## src/rtl/vga_text_renderer_pkg.sv

```systemverilog
// Shared timing constants, pipeline stage record and video-memory address helper
// for the 80x30 text-mode VGA renderer.
package vga_text_renderer_pkg;

    localparam int H_VISIBLE = 640;
    localparam int H_FRONT   = 16;
    localparam int H_SYNC    = 96;
    localparam int H_BACK    = 48;
    localparam int V_VISIBLE = 480;
    localparam int V_FRONT   = 10;
    localparam int V_SYNC    = 2;
    localparam int V_BACK    = 33;

    localparam int COLS      = 80;
    localparam int ROWS      = 30;
    localparam int CELL_W    = 8;
    localparam int CELL_H    = 16;
    localparam int PIPE_LAT  = 3;
    localparam int BLINK_BIT = 4;

    typedef struct packed {
        logic       active;
        logic       hs;
        logic       vs;
        logic       cursor;
        logic [2:0] px;
    } stage_t;

    localparam stage_t STAGE_RESET = '{active: 1'b0, hs: 1'b1, vs: 1'b1, cursor: 1'b0, px: 3'd0};

    // row*80 + col built from shifts so no multiplier is inferred
    function automatic logic [11:0] cell_addr(input logic [4:0] row, input logic [6:0] col);
        logic [11:0] r;
        r = {7'd0, row};
        return (r << 6) + (r << 4) + {5'd0, col};
    endfunction

endpackage

```

## src/rtl/vga_text_renderer_timing.sv

```systemverilog
// Raster counters (h, v, frame) plus raw sync, active window and frame wrap strobe.
// Latency: combinational decode of the current counter value; no backpressure, free-running.
module vga_text_renderer_timing #(
    parameter int H_VISIBLE = vga_text_renderer_pkg::H_VISIBLE,
    parameter int H_FRONT   = vga_text_renderer_pkg::H_FRONT,
    parameter int H_SYNC    = vga_text_renderer_pkg::H_SYNC,
    parameter int H_BACK    = vga_text_renderer_pkg::H_BACK,
    parameter int V_VISIBLE = vga_text_renderer_pkg::V_VISIBLE,
    parameter int V_FRONT   = vga_text_renderer_pkg::V_FRONT,
    parameter int V_SYNC    = vga_text_renderer_pkg::V_SYNC,
    parameter int V_BACK    = vga_text_renderer_pkg::V_BACK,
    parameter int BLINK_BIT = vga_text_renderer_pkg::BLINK_BIT
) (
    input  logic       clk,
    input  logic       rst_n,
    output logic [6:0] col,
    output logic [2:0] px,
    output logic [4:0] row,
    output logic [3:0] glyph_row,
    output logic       blink,
    output logic       hs_raw,
    output logic       vs_raw,
    output logic       active,
    output logic       frame_wrap
);

    localparam logic [9:0] H_VIS   = 10'(H_VISIBLE);
    localparam logic [9:0] HS_FIRST = 10'(H_VISIBLE + H_FRONT);
    localparam logic [9:0] HS_LAST  = 10'(H_VISIBLE + H_FRONT + H_SYNC - 1);
    localparam logic [9:0] H_LAST   = 10'(H_VISIBLE + H_FRONT + H_SYNC + H_BACK - 1);
    localparam logic [9:0] V_VIS    = 10'(V_VISIBLE);
    localparam logic [9:0] VS_FIRST = 10'(V_VISIBLE + V_FRONT);
    localparam logic [9:0] VS_LAST  = 10'(V_VISIBLE + V_FRONT + V_SYNC - 1);
    localparam logic [9:0] V_LAST   = 10'(V_VISIBLE + V_FRONT + V_SYNC + V_BACK - 1);

    logic [9:0] h_cnt;
    logic [9:0] v_cnt;
    logic [5:0] frame_cnt;
    logic       line_end;

    assign line_end   = (h_cnt == H_LAST);
    assign frame_wrap = line_end && (v_cnt == V_LAST);

    always_ff @(posedge clk or negedge rst_n) begin
        if (!rst_n) begin
            h_cnt     <= '0;
            v_cnt     <= '0;
            frame_cnt <= '0;
        end else begin
            h_cnt <= line_end ? 10'd0 : h_cnt + 10'd1;
            if (frame_wrap) begin
                v_cnt     <= '0;
                frame_cnt <= frame_cnt + 6'd1;
            end else if (line_end) begin
                v_cnt <= v_cnt + 10'd1;
            end
        end
    end

    assign hs_raw    = !((h_cnt >= HS_FIRST) && (h_cnt <= HS_LAST));
    assign vs_raw    = !((v_cnt >= VS_FIRST) && (v_cnt <= VS_LAST));
    assign active    = (h_cnt < H_VIS) && (v_cnt < V_VIS);
    assign col       = h_cnt[9:3];
    assign px        = h_cnt[2:0];
    assign row       = v_cnt[8:4];
    assign glyph_row = v_cnt[3:0];
    assign blink     = frame_cnt[BLINK_BIT];

endmodule

```

## src/rtl/vga_text_renderer.sv

```systemverilog
// Text-mode VGA read side: raster walk, video-memory and font fetch, mono pixel out.
// Latency: pixel/hsync/vsync are exactly 3 clocks behind the counters; no backpressure.
module vga_text_renderer #(
    parameter int H_VISIBLE = vga_text_renderer_pkg::H_VISIBLE,
    parameter int H_FRONT   = vga_text_renderer_pkg::H_FRONT,
    parameter int H_SYNC    = vga_text_renderer_pkg::H_SYNC,
    parameter int H_BACK    = vga_text_renderer_pkg::H_BACK,
    parameter int V_VISIBLE = vga_text_renderer_pkg::V_VISIBLE,
    parameter int V_FRONT   = vga_text_renderer_pkg::V_FRONT,
    parameter int V_SYNC    = vga_text_renderer_pkg::V_SYNC,
    parameter int V_BACK    = vga_text_renderer_pkg::V_BACK,
    parameter int BLINK_BIT = vga_text_renderer_pkg::BLINK_BIT
) (
    input  logic        clk,
    input  logic        rst_n,
    output logic [11:0] vmem_addr,
    input  logic [7:0]  vmem_data,
    output logic [11:0] font_addr,
    input  logic [7:0]  font_data,
    input  logic        cursor_en,
    input  logic [6:0]  cursor_col,
    input  logic [4:0]  cursor_row,
    output logic        hsync,
    output logic        vsync,
    output logic        pixel
);
    import vga_text_renderer_pkg::*;

    logic [6:0] col;
    logic [2:0] px;
    logic [4:0] row;
    logic [3:0] glyph_row;
    logic       blink;
    logic       hs_raw;
    logic       vs_raw;
    logic       active;
    logic       frame_wrap;

    vga_text_renderer_timing #(
        .H_VISIBLE (H_VISIBLE),
        .H_FRONT   (H_FRONT),
        .H_SYNC    (H_SYNC),
        .H_BACK    (H_BACK),
        .V_VISIBLE (V_VISIBLE),
        .V_FRONT   (V_FRONT),
        .V_SYNC    (V_SYNC),
        .V_BACK    (V_BACK),
        .BLINK_BIT (BLINK_BIT)
    ) u_timing (
        .clk        (clk),
        .rst_n      (rst_n),
        .col        (col),
        .px         (px),
        .row        (row),
        .glyph_row  (glyph_row),
        .blink      (blink),
        .hs_raw     (hs_raw),
        .vs_raw     (vs_raw),
        .active     (active),
        .frame_wrap (frame_wrap)
    );

    // Cursor is sampled only at the frame boundary so a frame never shows a torn cursor
    logic       sh_en;
    logic [6:0] sh_col;
    logic [4:0] sh_row;

    always_ff @(posedge clk or negedge rst_n) begin
        if (!rst_n) begin
            sh_en  <= 1'b0;
            sh_col <= '0;
            sh_row <= '0;
        end else if (frame_wrap) begin
            sh_en  <= cursor_en;
            sh_col <= cursor_col;
            sh_row <= cursor_row;
        end
    end

    stage_t     s0;
    stage_t     s1;
    stage_t     s2;
    logic [3:0] glyph_row_d1;
    logic       cursor_hit;
    logic       glyph_bit;

    assign cursor_hit = sh_en && (col == sh_col) && (row == sh_row)
                        && (glyph_row[3:1] == 3'b111) && blink;

    assign s0 = '{active: active, hs: hs_raw, vs: vs_raw, cursor: cursor_hit, px: px};

    assign vmem_addr = active ? cell_addr(row, col) : 12'd0;

    always_ff @(posedge clk or negedge rst_n) begin
        if (!rst_n) begin
            s1           <= STAGE_RESET;
            s2           <= STAGE_RESET;
            glyph_row_d1 <= '0;
        end else begin
            s1           <= s0;
            s2           <= s1;
            glyph_row_d1 <= glyph_row;
        end
    end

    // Gating on the delayed active flag keeps the font address quiet in blanking and reset
    assign font_addr = s1.active ? {vmem_data, glyph_row_d1} : 12'd0;
    assign glyph_bit = font_data[3'd7 - s2.px];

    always_ff @(posedge clk or negedge rst_n) begin
        if (!rst_n) begin
            pixel <= 1'b0;
            hsync <= 1'b1;
            vsync <= 1'b1;
        end else begin
            pixel <= s2.active & (glyph_bit | s2.cursor);
            hsync <= s2.hs;
            vsync <= s2.vs;
        end
    end

endmodule

```

## config.mk

```make
export PLATFORM = asap7
export DESIGN_NAME = vga_text_renderer
export DESIGN_NICKNAME = d
export VERILOG_FILES = /design/src/rtl/vga_text_renderer_pkg.sv /design/src/rtl/vga_text_renderer_timing.sv /design/src/rtl/vga_text_renderer.sv
export SDC_FILE = /design/constraint.sdc
export NUM_CORES = 1
export LEC_CHECK = 0
export BUFFER_PORTS_ARGS = -buffer_cell BUFx2_ASAP7_75t_R
export CORE_AREA = 1.2 1.2 12.1 11.2
export CORNER = WC
export DETAILED_ROUTE_END_ITERATION = 6
export DIE_AREA = 0 0 13.3 12.4
export PLACE_DENSITY = 0.63
export SLEW_MARGIN = 0
export SYNTH_ARGS = -nofsm -noshare
export SYNTH_HDL_FRONTEND = slang
export SYNTH_SLANG_ARGS = --single-unit
export TNS_END_PERCENT = 10
```

## constraint.sdc

```tcl
# times in ps, capacitances in fF
create_clock -name clk -period 1470 [get_ports clk]
set_input_delay 220.5 -clock clk [delete_from_list [all_inputs] [get_ports clk]]
set_output_delay 220.5 -clock clk [all_outputs]
set_load 2 [all_outputs]
```

Word level (Yosys, flattened, before mapping)
Cells that the tools add are included.

Add/subtract/negate cells: 6. Reduce and logical (&&, ||, !) cells: 11. Equality and inequality tests: 5. Bitwise gates (word level): 2. $lt $le $gt $ge: 7. Mux-type cells: 7.

Operators with widths (number): $mux W10 (3); $mux W12 (2); $add A10 B1 Y10 const B (2); $eq A10 B10 Y1 const B (2); $add A11 B9 Y12 (1); $add A12 B7 Y12 (1); $ge A10 B10 Y1 const B (1); $ge A10 B9 Y1 const B (1); $le A10 B10 Y1 const B (1); $le A10 B9 Y1 const B (1); $lt A10 B10 Y1 const B (1); $lt A10 B9 Y1 const B (1); $logic_and A1 B1 Y1 (8); $eq A7 B7 Y1 (1); $add A6 B1 Y6 const B (1); $eq A5 B5 Y1 (1); $lt A3 B4 Y1 const B (1); $bmux W1 S3 (1); $eq A3 B3 Y1 const B (1); $sub A3 B3 Y3 const A (1); $logic_not A1 Y1 (2); $reduce_bool A2 Y1 (1); $and A1 B1 Y1 (1); $mux W1 (1); $or A1 B1 Y1 (1).

Output and inout bits: 27. Input port bits: 31. Word-level logic and storage cells: 58. Register bits after elaboration: 60.

Depth between registers and ports, before layout
Gate-level depths: netlist of run 1.

Depth in word-level cells: 5. Mapped depth: 8. Depth with buffers taken out: 7.

By module
A second synthesis of run 1 with hierarchy kept.

Cell total of the unflattened synthesis: 333. Area total of the unflattened synthesis: 48.668 sq um.

Modules (own cells, without submodules): vga_text_renderer (area each 28.402 sq um, cells each 195, sequential area each 12.889 sq um, instances 1); vga_text_renderer_timing (area each 20.266 sq um, cells each 138, sequential area each 9.477 sq um, instances 1).

Least setup slack after synthesis of run 1
OpenSTA, ideal clock, no wires.

Path kind: flip-flop to output port. From: register u_timing.h_cnt[9]. To: output vmem_addr[9]. Buffers on the path: 0. Cell stages (with the launch flop): 7. Arrival: 557.4 ps. Setup slack: 692.1 ps. Required time: 1249.5 ps. Cell sequence: DFFASRHQNx1 > FAx1 > FAx1 > MAJx2 > OR2x2 > OA211x2 > AO21x1.

Cells in the longest elaborated chain, start to end: 3. Elaborated cells between the ends (all ways): 4. Those cells by class: add/sub (1); order compare (1); mux (1); reduce/logical (1).

Ends and longest elaborated chain: start: declaration (RTL line vga_text_renderer_timing.sv:36) `logic [9:0] h_cnt;`; start signal: assignment (RTL line vga_text_renderer_timing.sv:50) `h_cnt <= line_end ? 10'd0 : h_cnt + 10'd1;`; $lt A10 B10 Y1 (RTL line vga_text_renderer_timing.sv:62) `assign active = (h_cnt < H_VIS) && (v_cnt < V_VIS);`; $logic_and A1 B1 Y1 (RTL line vga_text_renderer_timing.sv:62); $mux W12 * (RTL line vga_text_renderer.sv:92) `assign vmem_addr = active ? cell_addr(row, col) : 12'd0;`; end: declaration (RTL line vga_text_renderer.sv:16) `output logic [11:0] vmem_addr,`.

Mark *: on every way between the ends. The rest lies on a longest branch, timed or not.

Worst setup path in the final report of run 1
From: register u_timing.v_cnt[6]. To: output vmem_addr[9].

Cells in the longest elaborated chain, start to end: 3. Elaborated cells between the ends (all ways): 5. Those cells by class: add/sub (2); order compare (1); mux (1); reduce/logical (1).

Ends and longest elaborated chain: start: declaration (RTL line vga_text_renderer_timing.sv:37) `logic [9:0] v_cnt;`; start signal: assignment (RTL line vga_text_renderer_timing.sv:55) `v_cnt <= v_cnt + 10'd1;`; $add A11 B9 Y12 / $lt A10 B9 Y1 (equally long branches) (RTL line vga_text_renderer_pkg.sv:35, vga_text_renderer_timing.sv:62); $add A12 B7 Y12 / $logic_and A1 B1 Y1 (equally long branches) (RTL line vga_text_renderer_pkg.sv:35, vga_text_renderer_timing.sv:62); $mux W12 * (RTL line vga_text_renderer.sv:92).

Marked as above.

==> insert_results.sql, run 1 <==
INSERT INTO impl_metrics (metric_group, metric, value, unit) VALUES
('power_and_ir_drop', 'clkPwrFrac', '51.4', '%'),
('worst_hold_path', 'min-delay-path-class', 'flip-flop to flip-flop', ''),
('floorplan', 'fp.dieH', '12.40', 'um'),
('sta', 'fin_ws', '501.0', 'ps'),
('sta', 'setup_total_negative_slack', '0', 'ps'),
('logic_synthesis', 'syn_area', '46.61', 'um2'),
('drt', 'detailroute.via_count', '2950', ''),
('worst_setup_path', 'critical_path.cell_chain', 'FAx1 > FAx1 > MAJx2 > OR2x2 > OA211x2 > AO21x1 > BUFx2', ''),
('worst_setup_path', 'crit_path_end_kind', 'output pin', ''),
('global_routing', 'maximum_number_of_pins_on_one_net_before_global_route_repair', '32', ''),
('logic_synthesis', 'postSynthAreaPerCell', '0.1504', 'um2'),
('power_and_ir_drop', 'combinationalPowerShare', '7.4', '%'),
('logic_synthesis', 'synth.distinct_cells', '30', ''),
('logic_synthesis', 'synth.cells.most_frequent', 'DFFASRHQNx1 (59), INVx1 (41), NAND2x1 (22)', ''),
('logic_synthesis', 'synth.top_cell.area_share', '47.98', '%'),
('global_routing', 'grt_pass1_wl', '1.305', 'mm'),
('power_and_ir_drop', 'power.ir.vdd_worst', '495.2', 'uV'),
('final_layout', 'layout.filler_cells', '594', ''),
('sta', 'tightest_slew', '220.4', 'ps'),
('sta', 'min_period_over_period', '65.92', '%'),
('sta', 'grt_setup_unrepaired', 'no', ''),
('worst_setup_path', 'critical_path.top_delay_family', 'adder cells', ''),
('outcome', 'run_status', 'complete, no violations', ''),
('floorplan', 'top_level_ports', '58', ''),
('logic_synthesis', 'asyncSetResetFlopFracSynth', '100.0', '%'),
('final_layout', 'synth_to_final_area_change', '20.43', '%'),
('sta', 'maxClockFrequency', '1.032', 'GHz'),
('floorplan', 'die_x', '13.30', 'um'),
('clock_tree', 'root_buffer', 'BUFx4', ''),
('power_and_ir_drop', 'cell_internal_pwr', '40.21', 'uW'),
('logic_synthesis', 'postSynth.topFlopCell', 'DFFASRHQNx1', ''),
('clock_tree', 'cts_made_buffers', '9', ''),
('worst_setup_path', 'cp_max_fo', '10', ''),
('power_and_ir_drop', 'finalPower', '56.51', 'uW'),
('worst_setup_path', 'worst-setup-path-type', 'flip-flop to output pin', ''),
('placed_design', 'gp_congestion', '0.5568', ''),
('floorplan', 'initial_core_util', '44.18', '%'),
('sta', 'setup_viol', '0', ''),
('logic_synthesis', 'synth_warnings', '1', ''),
('global_routing', 'grt-ovfl-total', '0', ''),
('worst_setup_path', 'crit_path_frequent_cell', 'FAx1', ''),
('placed_design', 'io_buffers', '57', ''),
('power_and_ir_drop', 'power_switching_share', '27.72', '%'),
('final_layout', 'final_layout_size_suffix_gt1_share', '37.70', '%'),
('sta', 'clock_skew', '6.087', 'ps'),
('floorplan', 'floorplan.core_area', '105.5', 'um2'),
('worst_setup_path', 'worstPathArrival', '749', 'ps'),
('power_and_ir_drop', 'cellLeakagePower', '639.1', 'nW'),
('drt', 'drc', '0', ''),
('final_layout', 'finish.net_count', '455', ''),
('drt', 'detail_route.iter0.violations', '69', ''),
('placed_design', 'detailedPlacementHpwl', '604.4', 'um'),
('clock_tree', 'cts.htree.levels', '3', ''),
('sta', 'final-hold-violation-count', '0', ''),
('global_routing', 'vias_in_the_first_global_route', '2840', ''),
('clock_tree', 'clk_latency', '90', 'ps'),
('logic_synthesis', 'yosys.area.top_type', 'DFFASRHQNx1', ''),
('clock_tree', 'max_clock_buf_depth', '2', ''),
('worst_setup_path', 'startpoint_type', 'flip-flop', ''),
('drt', 'detail_route.vias_per_cell', '5.912', ''),
('clock_tree', 'cts.reportedPaths.clkPinSlew', '31', 'ps'),
('logic_synthesis', 'post-synth-top-count-cell', 'DFFASRHQNx1', ''),
('logic_synthesis', 'synth.yosys.seq_area_share', '47.98', '%'),
('drt', 'routed_wl', '795', 'um'),
('drt', 'postRouteAntennaNets', '0', ''),
('power_and_ir_drop', 'fraction_of_power_consumed_by_sequential_logic', '41.2', '%'),
('drt', 'dr.pass1.iters', '3', ''),
('floorplan', 'die_area', '164.9', 'um2'),
('clock_tree', 'cts_tree', 'built', ''),
('drt', 'drt-wirelength-per-cell', '1.593', 'um'),
('clock_tree', 'post_cts_resize_count', '0', '');
## worst reg2reg max path, delay by kind of cell (launching register included)
family	cells	stage delay (ps)
flip-flops	1	128
XOR/XNOR	1	54
AND/OR/NAND/NOR	4	361
buffers and inverters	1	96
## final timing paths
check | from | endpoint | slack, ps | depth (start not counted)
max in group asynchronous | rst_n | vsync | 1095 | 2
setup / recovery | u_timing.v_cnt[6] | vmem_addr[9] | 501 | 7
setup reg to reg | u_timing.h_cnt[4] | u_timing.frame_cnt[4] | 803 | 6
hold reg to reg | s1[2] | s2[2] | 62 | 1
hold / removal | s1[2] | s2[2] | 62 | 1
min in group asynchronous | rst_n | pixel | 142 | 1
## registers in the layout, summed over array words and instances (netlist names)
| register | cells |
|---|---|
| u_timing.h_cnt | 10 |
| u_timing.v_cnt | 10 |
| s1 | 7 |
| s2 | 7 |
| sh_col | 7 |
| sh_row | 5 |
| u_timing.frame_cnt | 5 |
| glyph_row_d1 | 4 |
| hsync | 1 |
| pixel | 1 |
| sh_en | 1 |
| vsync | 1 |
## stage by stage
step / hold WS [ps] / area (um2) / cells / utilization (%)
final: 62.13 / 56.13 / 499 / 53.21
after global routing: 64.45 / 56.13 / 499 / 53.21
after CTS: 62.92 / 56.13 / 499 / 53.21
after detailed placement: 67.64 / 54.35 / 483 / 51.52
after global placement: 67.67 / 54.35 / 483 / 51.52
after floorplan: 67.23 / 49.15 / 368 / -
## final cells by class
cell class                      instances  area (um2)  share of cell area (%)
Inverter                               41       1.793                   3.195
Clock buffer                           13       1.545                   2.753
Multi-Input combinational cell        193       21.20                   37.77
Tap cell                               72       2.100                   3.740
Sequential cell                        59       22.37                   39.84
Tie cell                               59       2.581                   4.597
Timing Repair Buffer                   59       4.316                   7.688
Clock inverter                          3      0.2333                  0.4156
## cell families after synthesis
logic type	synth area share, %
AO/OA/AOI/OAI	10.29
buffers and inverters	6.444
flip-flops	47.98
AND/OR/NAND/NOR	22.30
XOR/XNOR	11.73
other	0.09384
adder cells (fa/ha/maj)	1.157
## placed cells by master, fill, tap and decap left out, drive strengths merged
cell type   n
FA          2
AND2       21
NAND3       1
AO21        8
AO221       1
DFFASRHQN  59
OA21       16
INV        44
MAJ         1
TIEHI      59
OR3        17
AOI21       1
AND3        8
BUF        72
OR4        13
OA211       6
OR5         4
AO31        1
OR2         8
AO22        3
NOR2       14
NOR3        1
XOR2       21
AND4        4
OAI21       5
OAI22       2
XNOR2      13
NAND2      22
## metal layers
| layer | track usage [%] | wire length, um |
|---|---|---|
| M6 | 0 | 0 |
| M2 | 13.97 | 330 |
| M4 | 2.999 | 78 |
| M5 | 2.085 | 28 |
| M3 | 11.29 | 358 |
| M7 | 0 | 0 |
## power groups by stage
stage | Sequential [mW] | Combinational [mW] | Clock [mW]
2_1_floorplan | 0.0239 | 0.00192 | 0
3_3_place_gp | 0.0239 | 0.00414 | 0
3_5_place_dp | 0.0239 | 0.00418 | 0
4_1_cts | 0.0233 | 0.00418 | 0.0295
5_1_grt | 0.0233 | 0.00448 | 0.0307
6_report | 0.0233 | 0.00417 | 0.0290
No activity file was read; power rests on OpenSTA's default activity.
==> run 2: changes to the inputs <==
--- a/config.mk
+++ b/config.mk
@@ -10,7 +10,7 @@
 export CORNER = WC
 export DETAILED_ROUTE_END_ITERATION = 6
 export DIE_AREA = 0 0 13.3 12.4
-export PLACE_DENSITY = 0.63
+export PLACE_DENSITY = 0.66
 export SLEW_MARGIN = 0
 export SYNTH_ARGS = -nofsm -noshare
 export SYNTH_HDL_FRONTEND = slang
==> constraint.sdc (replaced) <==
# times in ps, capacitances in fF
create_clock -name clk -period 830 [get_ports clk]
set_input_delay 124.5 -clock clk [delete_from_list [all_inputs] [get_ports clk]]
set_output_delay 124.5 -clock clk [all_outputs]
set_load 2 [all_outputs]
==> run 2 against run 1 <==
  * Final area increased by 1.2%
  * Clock skew is essentially flat
  * Critical endpoint unchanged
  * Core utilization rose by 0.65 points
  * Cell count increased by 1.8%
  * Count of clock-buffer cells in the layout stayed put
  * Sequential share of layout area down 0.48 points
  * Largest power group unchanged
  * Hold slack got worse by 13 ps
  * Critical path depth is 1 higher
  * First-iteration DRC count increased by 12%
  * Clock power is 79% higher
==> insert_results.sql, run 2 (synthesis results as in run 1) <==
INSERT INTO impl_metrics (metric_group, metric, value, unit) VALUES
('sta', 'layout_min_cycle_time', '790.3', 'ps'),
('drt', 'detailroute.via_count', '2992', ''),
('final_layout', 'synth_to_final_area_change', '21.90', '%'),
('sta', 'setup_viol', '0', ''),
('drt', 'detail_route.iter0.violations', '77', ''),
('worst_setup_path', 'critPathRequiredTime', '706', 'ps'),
('worst_setup_path', 'worst-path-buf-inv', '3', ''),
('worst_setup_path', 'critical-path-slowest-cell', 'DFFASRHQNx1', ''),
('drt', 'postRouteAntennaNets', '0', ''),
('final_layout', 'ff_latch_area', '22.37', 'um2'),
('final_layout', 'antenna_cells_inserted', '0', ''),
('drt', 'dr.pass1.iters', '3', ''),
('sta', 'min_period_over_period', '95.22', '%'),
('sta', 'tightest_slew', '193.5', 'ps'),
('global_routing', 'vias_in_the_first_global_route', '2767', ''),
('floorplan', 'top_level_ports', '58', ''),
('placed_design', 'io_buffers', '57', ''),
('clock_tree', 'max_clock_buf_depth', '2', ''),
('drt', 'detail_route.vias_per_cell', '5.890', ''),
('floorplan', 'fp.dieH', '12.40', 'um'),
('power_and_ir_drop', 'p_per_area', '1760', 'nW/um2'),
('drt', 'top_layer', 'M5', ''),
('global_routing', 'grt.total_usage', '6.047', '%'),
('clock_tree', 'cts_tree', 'built', ''),
('clock_tree', 'clock_sinks', '59', ''),
('worst_setup_path', 'worst_path_largest_cell_delay', '105', 'ps'),
('sta', 'final-hold-violation-count', '0', ''),
('placed_design', 'number_of_cells_in_the_design_after_placement', '488', ''),
('clock_tree', 'post_cts_resize_count', '0', ''),
('worst_setup_path', 'worst-setup-path-type', 'flip-flop to output pin', ''),
('sta', 'drv_slew', '0', ''),
('sta', 'hold-worst-slack', '49.48', 'ps'),
('worst_setup_path', 'critical_path.cell_chain', 'BUFx2 > OR4x1 > NAND3x1 > INVx1 > AND2x2 > OA211x2 > AO21x1 > BUFx2', ''),
('sta', 'fin_ws', '39.68', 'ps'),
('sta', 'clock_skew', '6.128', 'ps'),
('placed_design', 'dpl_worst_slack', '96.34', 'ps'),
('final_layout', 'finish.instance_area', '56.82', 'um2'),
('global_routing', 'grt_pass1_wl', '1.302', 'mm'),
('final_layout', 'mostFrequentLayoutCells', 'BUFx2 (66), DFFASRHQNx1 (59), TIEHIx1 (59)', ''),
('floorplan', 'die_x', '13.30', 'um'),
('clock_tree', 'cts_made_buffers', '9', ''),
('worst_setup_path', 'startpoint_type', 'flip-flop', ''),
('drt', 'routed_m4_length', '75', 'um'),
('floorplan', 'die_area', '164.9', 'um2'),
('sta', 'grt_setup_unrepaired', 'no', ''),
('placed_design', 'gp_congestion', '0.5632', ''),
('drt', 'drc', '0', ''),
('sta', 'setup_total_negative_slack', '0', 'ps'),
('outcome', 'run_status', 'complete, no violations', ''),
('power_and_ir_drop', 'power.ir.vdd_worst', '754.1', 'uV'),
('worst_setup_path', 'r2r_path_start', 'u_timing.h_cnt[4]', ''),
('final_layout', 'layout.filler_cells', '572', ''),
('sta', 'maxClockFrequency', '1.265', 'GHz'),
('final_layout', 'registers_with_the_most_flip_flops', 'u_timing.h_cnt x10, u_timing.v_cnt x10', ''),
('worst_setup_path', 'startpoint', 'u_timing.v_cnt[6]', ''),
('sta', 'slew_headroom', '39.52', '%'),
('power_and_ir_drop', 'cellLeakagePower', '657.9', 'nW'),
('drt', 'm3_layer_wire_length_in_the_routed_design', '363', 'um'),
('final_layout', 'finish.net_count', '464', ''),
('drt', 'm2_length', '328', 'um'),
('worst_setup_path', 'crit_path_end_kind', 'output pin', ''),
('final_layout', 'final_layout_size_suffix_gt1_share', '38.99', '%'),
('final_layout', 'mostFrequentLayoutCell', 'BUFx2', ''),
('clock_tree', 'cts.reportedPaths.clkPinSlew', '33', 'ps'),
('floorplan', 'floorplan.core_area', '105.5', 'um2'),
('worst_setup_path', 'cp_max_fo', '13', ''),
('drt', 'drt-wirelength-per-cell', '1.563', 'um'),
('global_routing', 'grt-ovfl-total', '0', ''),
('worst_setup_path', 'crit_path_frequent_cell', 'BUFx2', ''),
('placed_design', 'place_area', '54.72', 'um2'),
('floorplan', 'std_cell_rows', '36', ''),
('final_layout', 'finish.cell_count_without_fillers', '508', ''),
('clock_tree', 'root_buffer', 'BUFx4', ''),
('worst_setup_path', 'critical_path.top_delay_family', 'simple AND/OR/NAND/NOR gates', ''),
('worst_hold_path', 'min-delay-path-class', 'input port to asynchronous set/reset pin', ''),
('global_routing', 'maximum_number_of_pins_on_one_net_before_global_route_repair', '35', ''),
('floorplan', 'initial_core_util', '44.18', '%'),
('flow_run', 'cap_violations', '0', ''),
('final_layout', 'multi_input_gate_area', '21.20', 'um2'),
('clock_tree', 'clk_latency', '88', 'ps'),
('drt', 'routed_wl', '794', 'um'),
('placed_design', 'detailedPlacementHpwl', '611.6', 'um'),
('worst_setup_path', 'worstPathArrival', '666', 'ps'),
('clock_tree', 'cts.htree.levels', '3', ''),
('clock_tree', 'cts_hold_repair.buffers', '0', '');
[run 2: changes by cell type in the layout (fill, tap and decap cells not counted), sizes merged]
cell	previous run	this run
BUF	72	81
[run 2: path summary, 6_finish.rpt]
| path | cells past startpoint | endpoint | slack [ps] |
|---|---|---|---|
| min reg2reg | 1 | s2[0] | 65 |
| max | 8 | vmem_addr[9] | 40 |
| max reg2reg | 6 | sh_col[3] | 194 |
| min in group clk | 1 | s2[0] | 65 |
| min | 1 | u_timing.frame_cnt[2] | 49 |
| max in group asynchronous | 2 | s1[3] | 601 |
[run 2: timing repair]
item                                   in CTS  in global routing
endpoints found under the hold margin       0                  0
setup buffers                               2                  2
pin swaps                                   1                  1
setup endpoints to repair                   1                  3
[run 2: per-stage QoR]
| stage | utilization, % | power [mW] |
|---|---|---|
| 2_1_floorplan | - | 0.04539 |
| 3_3_place_gp | 51.87 | 0.04928 |
| 3_5_place_dp | 51.87 | 0.04934 |
| 4_1_cts | 53.70 | 0.1006 |
| 5_1_grt | 53.86 | 0.1034 |
| 6_report | 53.86 | 0.1000 |
[run 2: area by class of cell]
class,instances,share of cell area (%)
Clock buffer,13,2.720
Clock inverter,3,0.4106
Inverter,41,3.156
Multi-Input combinational cell,193,37.31
Sequential cell,59,39.36
Tap cell,72,3.695
Tie cell,59,4.542
Timing Repair Buffer,68,8.802
[run 2: power breakdown]
group	total (mW)	internal (mW)	switching, mW
clock	0.0518	0.0276	0.0242
combinational	0.00702	0.00259	0.00392
sequential	0.0412	0.0410	0.0000147
[run 2: metal layers]
| metal | vias up | GRT usage, % |
|---|---|---|
| M7 | - | 0 |
| M6 | 0 | 0 |
| M5 | 0 | 2.035 |
| M4 | 25 | 2.475 |
| M3 | 154 | 11.06 |
| M2 | 1628 | 14.32 |
| M1 | 1185 | - |
==> run 3: changes to the inputs <==
--- a/config.mk
+++ b/config.mk
@@ -5,12 +5,12 @@
 export SDC_FILE = /design/constraint.sdc
 export NUM_CORES = 1
 export LEC_CHECK = 0
-export BUFFER_PORTS_ARGS = -buffer_cell BUFx2_ASAP7_75t_R
 export CORE_AREA = 1.2 1.2 12.1 11.2
 export CORNER = WC
 export DETAILED_ROUTE_END_ITERATION = 6
 export DIE_AREA = 0 0 13.3 12.4
-export PLACE_DENSITY = 0.66
+export DONT_BUFFER_PORTS = 1
+export PLACE_DENSITY = 0.6
 export SLEW_MARGIN = 0
 export SYNTH_ARGS = -nofsm -noshare
 export SYNTH_HDL_FRONTEND = slang
==> run 3 against run 2 <==
  * Clock power grew 7.5%
  * Global-route usage grew 0.47 points
  * Worst setup slack lost 3.9 ps
  * Highest routed layer unchanged
  * Critical path type unchanged
==> insert_results.sql, run 3 (synthesis results as in run 1) <==
INSERT INTO impl_metrics (metric_group, metric, value, unit) VALUES
('clock_tree', 'cts.htree.levels', '3', ''),
('clock_tree', 'cts.reportedPaths.clkPinSlew', '31', 'ps'),
('global_routing', 'grt.total_usage', '6.515', '%'),
('floorplan', 'std_cell_rows', '36', ''),
('placed_design', 'gp_congestion', '0.5657', ''),
('worst_setup_path', 'regToRegEndpoint', 'u_timing.v_cnt[9]', ''),
('power_and_ir_drop', 'fraction_of_power_consumed_by_sequential_logic', '40.4', '%'),
('clock_tree', 'cts_made_buffers', '9', ''),
('sta', 'maxClockFrequency', '1.259', 'GHz'),
('worst_setup_path', 'cp_max_fo', '7', ''),
('drt', 'dr.pass1.iters', '3', ''),
('floorplan', 'floorplan.core_area', '105.5', 'um2'),
('worst_setup_path', 'critical-path-slowest-cell', 'FAx1', ''),
('placed_design', 'io_buffers', '0', ''),
('power_and_ir_drop', 'cellLeakagePower', '586.0', 'nW'),
('sta', 'slew_headroom', '38.38', '%'),
('sta', 'hold-worst-slack', '19.15', 'ps'),
('sta', 'grt_setup_unrepaired', 'no', ''),
('sta', 'tightest_slew', '197.2', 'ps'),
('floorplan', 'fp.dieH', '12.40', 'um'),
('sta', 'min_period_over_period', '95.69', '%'),
('worst_setup_path', 'timing.reg2reg.setup_slack', '172', 'ps'),
('outcome', 'run_status', 'complete, no violations', ''),
('drt', 'postRouteAntennaNets', '0', ''),
('final_layout', 'mostFrequentLayoutCells', 'DFFASRHQNx1 (59), TIEHIx1 (59), INVx1 (41)', ''),
('worst_setup_path', 'ff2ff_path_depth', '6', ''),
('floorplan', 'die_area', '164.9', 'um2'),
('sta', 'fin_ws', '35.79', 'ps'),
('global_routing', 'grt_pass1_wl', '1.349', 'mm'),
('global_routing', 'global_route.usage.m2', '15.16', '%'),
('worst_hold_path', 'min-delay-path-class', 'input port to asynchronous set/reset pin', ''),
('final_layout', 'finish.cell_count_without_fillers', '454', ''),
('clock_tree', 'max_clock_buf_depth', '2', ''),
('placed_design', 'detailedPlacementHpwl', '590', 'um'),
('sta', 'layout_min_cycle_time', '794.2', 'ps'),
('power_and_ir_drop', 'power_switching', '27.32', 'uW'),
('worst_setup_path', 'worstPathArrival', '670', 'ps'),
('floorplan', 'top_level_ports', '58', ''),
('placed_design', 'number_of_cells_in_the_design_after_placement', '429', ''),
('floorplan', 'die_x', '13.30', 'um'),
('power_and_ir_drop', 'p_per_area', '1922', 'nW/um2'),
('final_layout', 'registers_with_the_most_flip_flops', 'u_timing.h_cnt x10, u_timing.v_cnt x10', ''),
('drt', 'drc', '0', ''),
('worst_setup_path', 'crit_path_frequent_cell', 'AO22x1', ''),
('global_routing', 'global_route.usage.m3', '12.27', '%'),
('clock_tree', 'root_buffer', 'BUFx4', ''),
('global_routing', 'maximum_number_of_pins_on_one_net_before_global_route_repair', '31', ''),
('worst_setup_path', 'worst_path_depth', '8', ''),
('flow_run', 'cap_violations', '0', ''),
('worst_setup_path', 'worst-path-buf-inv', '2', ''),
('sta', 'clock_skew', '5.782', 'ps'),
('global_routing', 'grt-busiest-layer', 'M2', ''),
('power_and_ir_drop', 'power_switching_share', '26.82', '%'),
('worst_setup_path', 'startpoint_type', 'flip-flop', ''),
('final_layout', 'finish.net_count', '410', ''),
('drt', 'detail_route.vias_per_cell', '6.313', ''),
('sta', 'drv_slew', '0', ''),
('sta', 'setup_total_negative_slack', '0', 'ps'),
('clock_tree', 'cts_tree', 'built', ''),
('placed_design', 'dpl_worst_slack', '115.0', 'ps'),
('sta', 'final-hold-violation-count', '0', ''),
('power_and_ir_drop', 'clkPwrFrac', '54.7', '%'),
('worst_setup_path', 'worst-setup-path-type', 'flip-flop to output pin', ''),
('global_routing', 'grt-ovfl-total', '0', ''),
('drt', 'drt-wirelength-per-cell', '1.868', 'um'),
('final_layout', 'antenna_cells_inserted', '0', ''),
('global_routing', 'vias_in_the_first_global_route', '2695', ''),
('sta', 'setup_viol', '0', ''),
('worst_setup_path', 'crit_path_end_kind', 'output pin', ''),
('worst_setup_path', 'r2r_path_start', 'u_timing.h_cnt[4]', ''),
('clock_tree', 'clk_latency', '90', 'ps'),
('floorplan', 'initial_core_util', '44.18', '%'),
('final_layout', 'final_layout_size_suffix_gt1_share', '30.37', '%'),
('drt', 'detail_route.iter0.violations', '79', ''),
('clock_tree', 'clock_sinks', '59', ''),
('power_and_ir_drop', 'combinationalPowerShare', '4.9', '%'),
('power_and_ir_drop', 'cell_internal_pwr', '73.97', 'uW'),
('final_layout', 'synth_to_final_area_change', '13.73', '%'),
('worst_setup_path', 'critical_path.top_delay_family', 'compound AO/OA/AOI/OAI gates', ''),
('drt', 'routed_wl', '848', 'um'),
('worst_setup_path', 'worst_path_largest_cell_delay', '142', 'ps'),
('worst_setup_path', 'critPathRequiredTime', '706', 'ps'),
('drt', 'detailroute.via_count', '2866', ''),
('worst_setup_path', 'critical_path.cell_chain', 'FAx1 > BUFx3 > BUFx2 > OA21x2 > AO22x1 > AO221x1 > AO22x1 > OR3x1', ''),
('power_and_ir_drop', 'power.ir.vdd_worst', '1057', 'uV'),
('global_routing', 'globalRoutem4Util', '2.665', '%');
run 3: cell types whose count changed in the layout (fill, tap and decap cells not counted):
| cell | before | now |
|---|---|---|
| BUFx8 | 2 | 1 |
| BUFx2 | 66 | 14 |
| BUFx3 | 3 | 1 |
| BUFx10 | 1 | 3 |
| INVx3 | 2 | 1 |
run 3: timing repair:
action,4_1_cts,5_1_grt
hold buffers,7,0
endpoints found under the setup margin,0,1
hold endpoints to repair,9,0
gates resized for setup,0,0
setup buffers,0,2
run 3: routing by layer:
metal	share of wire, %	wire [um]	vias up
M7	0	0	-
M6	0	0	0
M5	3.1	26	0
M4	8.8	75	31
M3	48	405	157
M2	40	341	1603
M1	-	-	1075
run 3: worst max-delay path by stage:
| stage | start | to | slack [ps] |
|---|---|---|---|
| 2_1_floorplan | u_timing.h_cnt[9] | vmem_addr[9] | 148 |
| 3_3_place_gp | u_timing.h_cnt[9] | vmem_addr[9] | 129 |
| 3_5_place_dp | u_timing.h_cnt[9] | vmem_addr[9] | 115 |
| 4_1_cts | u_timing.h_cnt[9] | vmem_addr[9] | 14 |
| 5_1_grt | u_timing.h_cnt[9] | vmem_addr[10] | 12 |
| 6_report | u_timing.h_cnt[9] | vmem_addr[10] | 36 |
run 3: final cells by class:
class | count | area [um2]
clock buffers | 14 | 1.779
clock inverters | 2 | 0.1604
fillers | 565 | 52.49
inverters | 41 | 1.793
multi-input cells | 193 | 21.20
flip-flops and latches | 59 | 22.37
well taps | 72 | 2.100
tie cells | 59 | 2.581
repair buffers | 14 | 1.035
run 3: per-stage QoR:
stage          power [mW]  instance area, um2  util, %
4_1_cts            0.1024               52.85    50.10
3_3_place_gp      0.04544               50.40    47.78
2_1_floorplan     0.04539               49.15        -
3_5_place_dp      0.04544               50.40    47.78
5_1_grt            0.1054               53.01    50.25
6_report           0.1019               53.01    50.25
run 3: worst register-to-register path, stage by stage, from the launching register on:
cell and delay, ps:
DFFASRHQNx1 130, OR5x1 113, OR4x1 78, OR4x1 86
BUFx2 104, OA211x2 104, AO21x1 36
run 3: power groups by stage:
stage,combinational [mW],sequential [mW],clock (mW)
final,0.00498,0.0412,0.0557
after detailed placement,0.00313,0.0423,0
after CTS,0.00500,0.0412,0.0563
after floorplan,0.00306,0.0423,0
after global placement,0.00312,0.0423,0
after global routing,0.00542,0.0411,0.0589
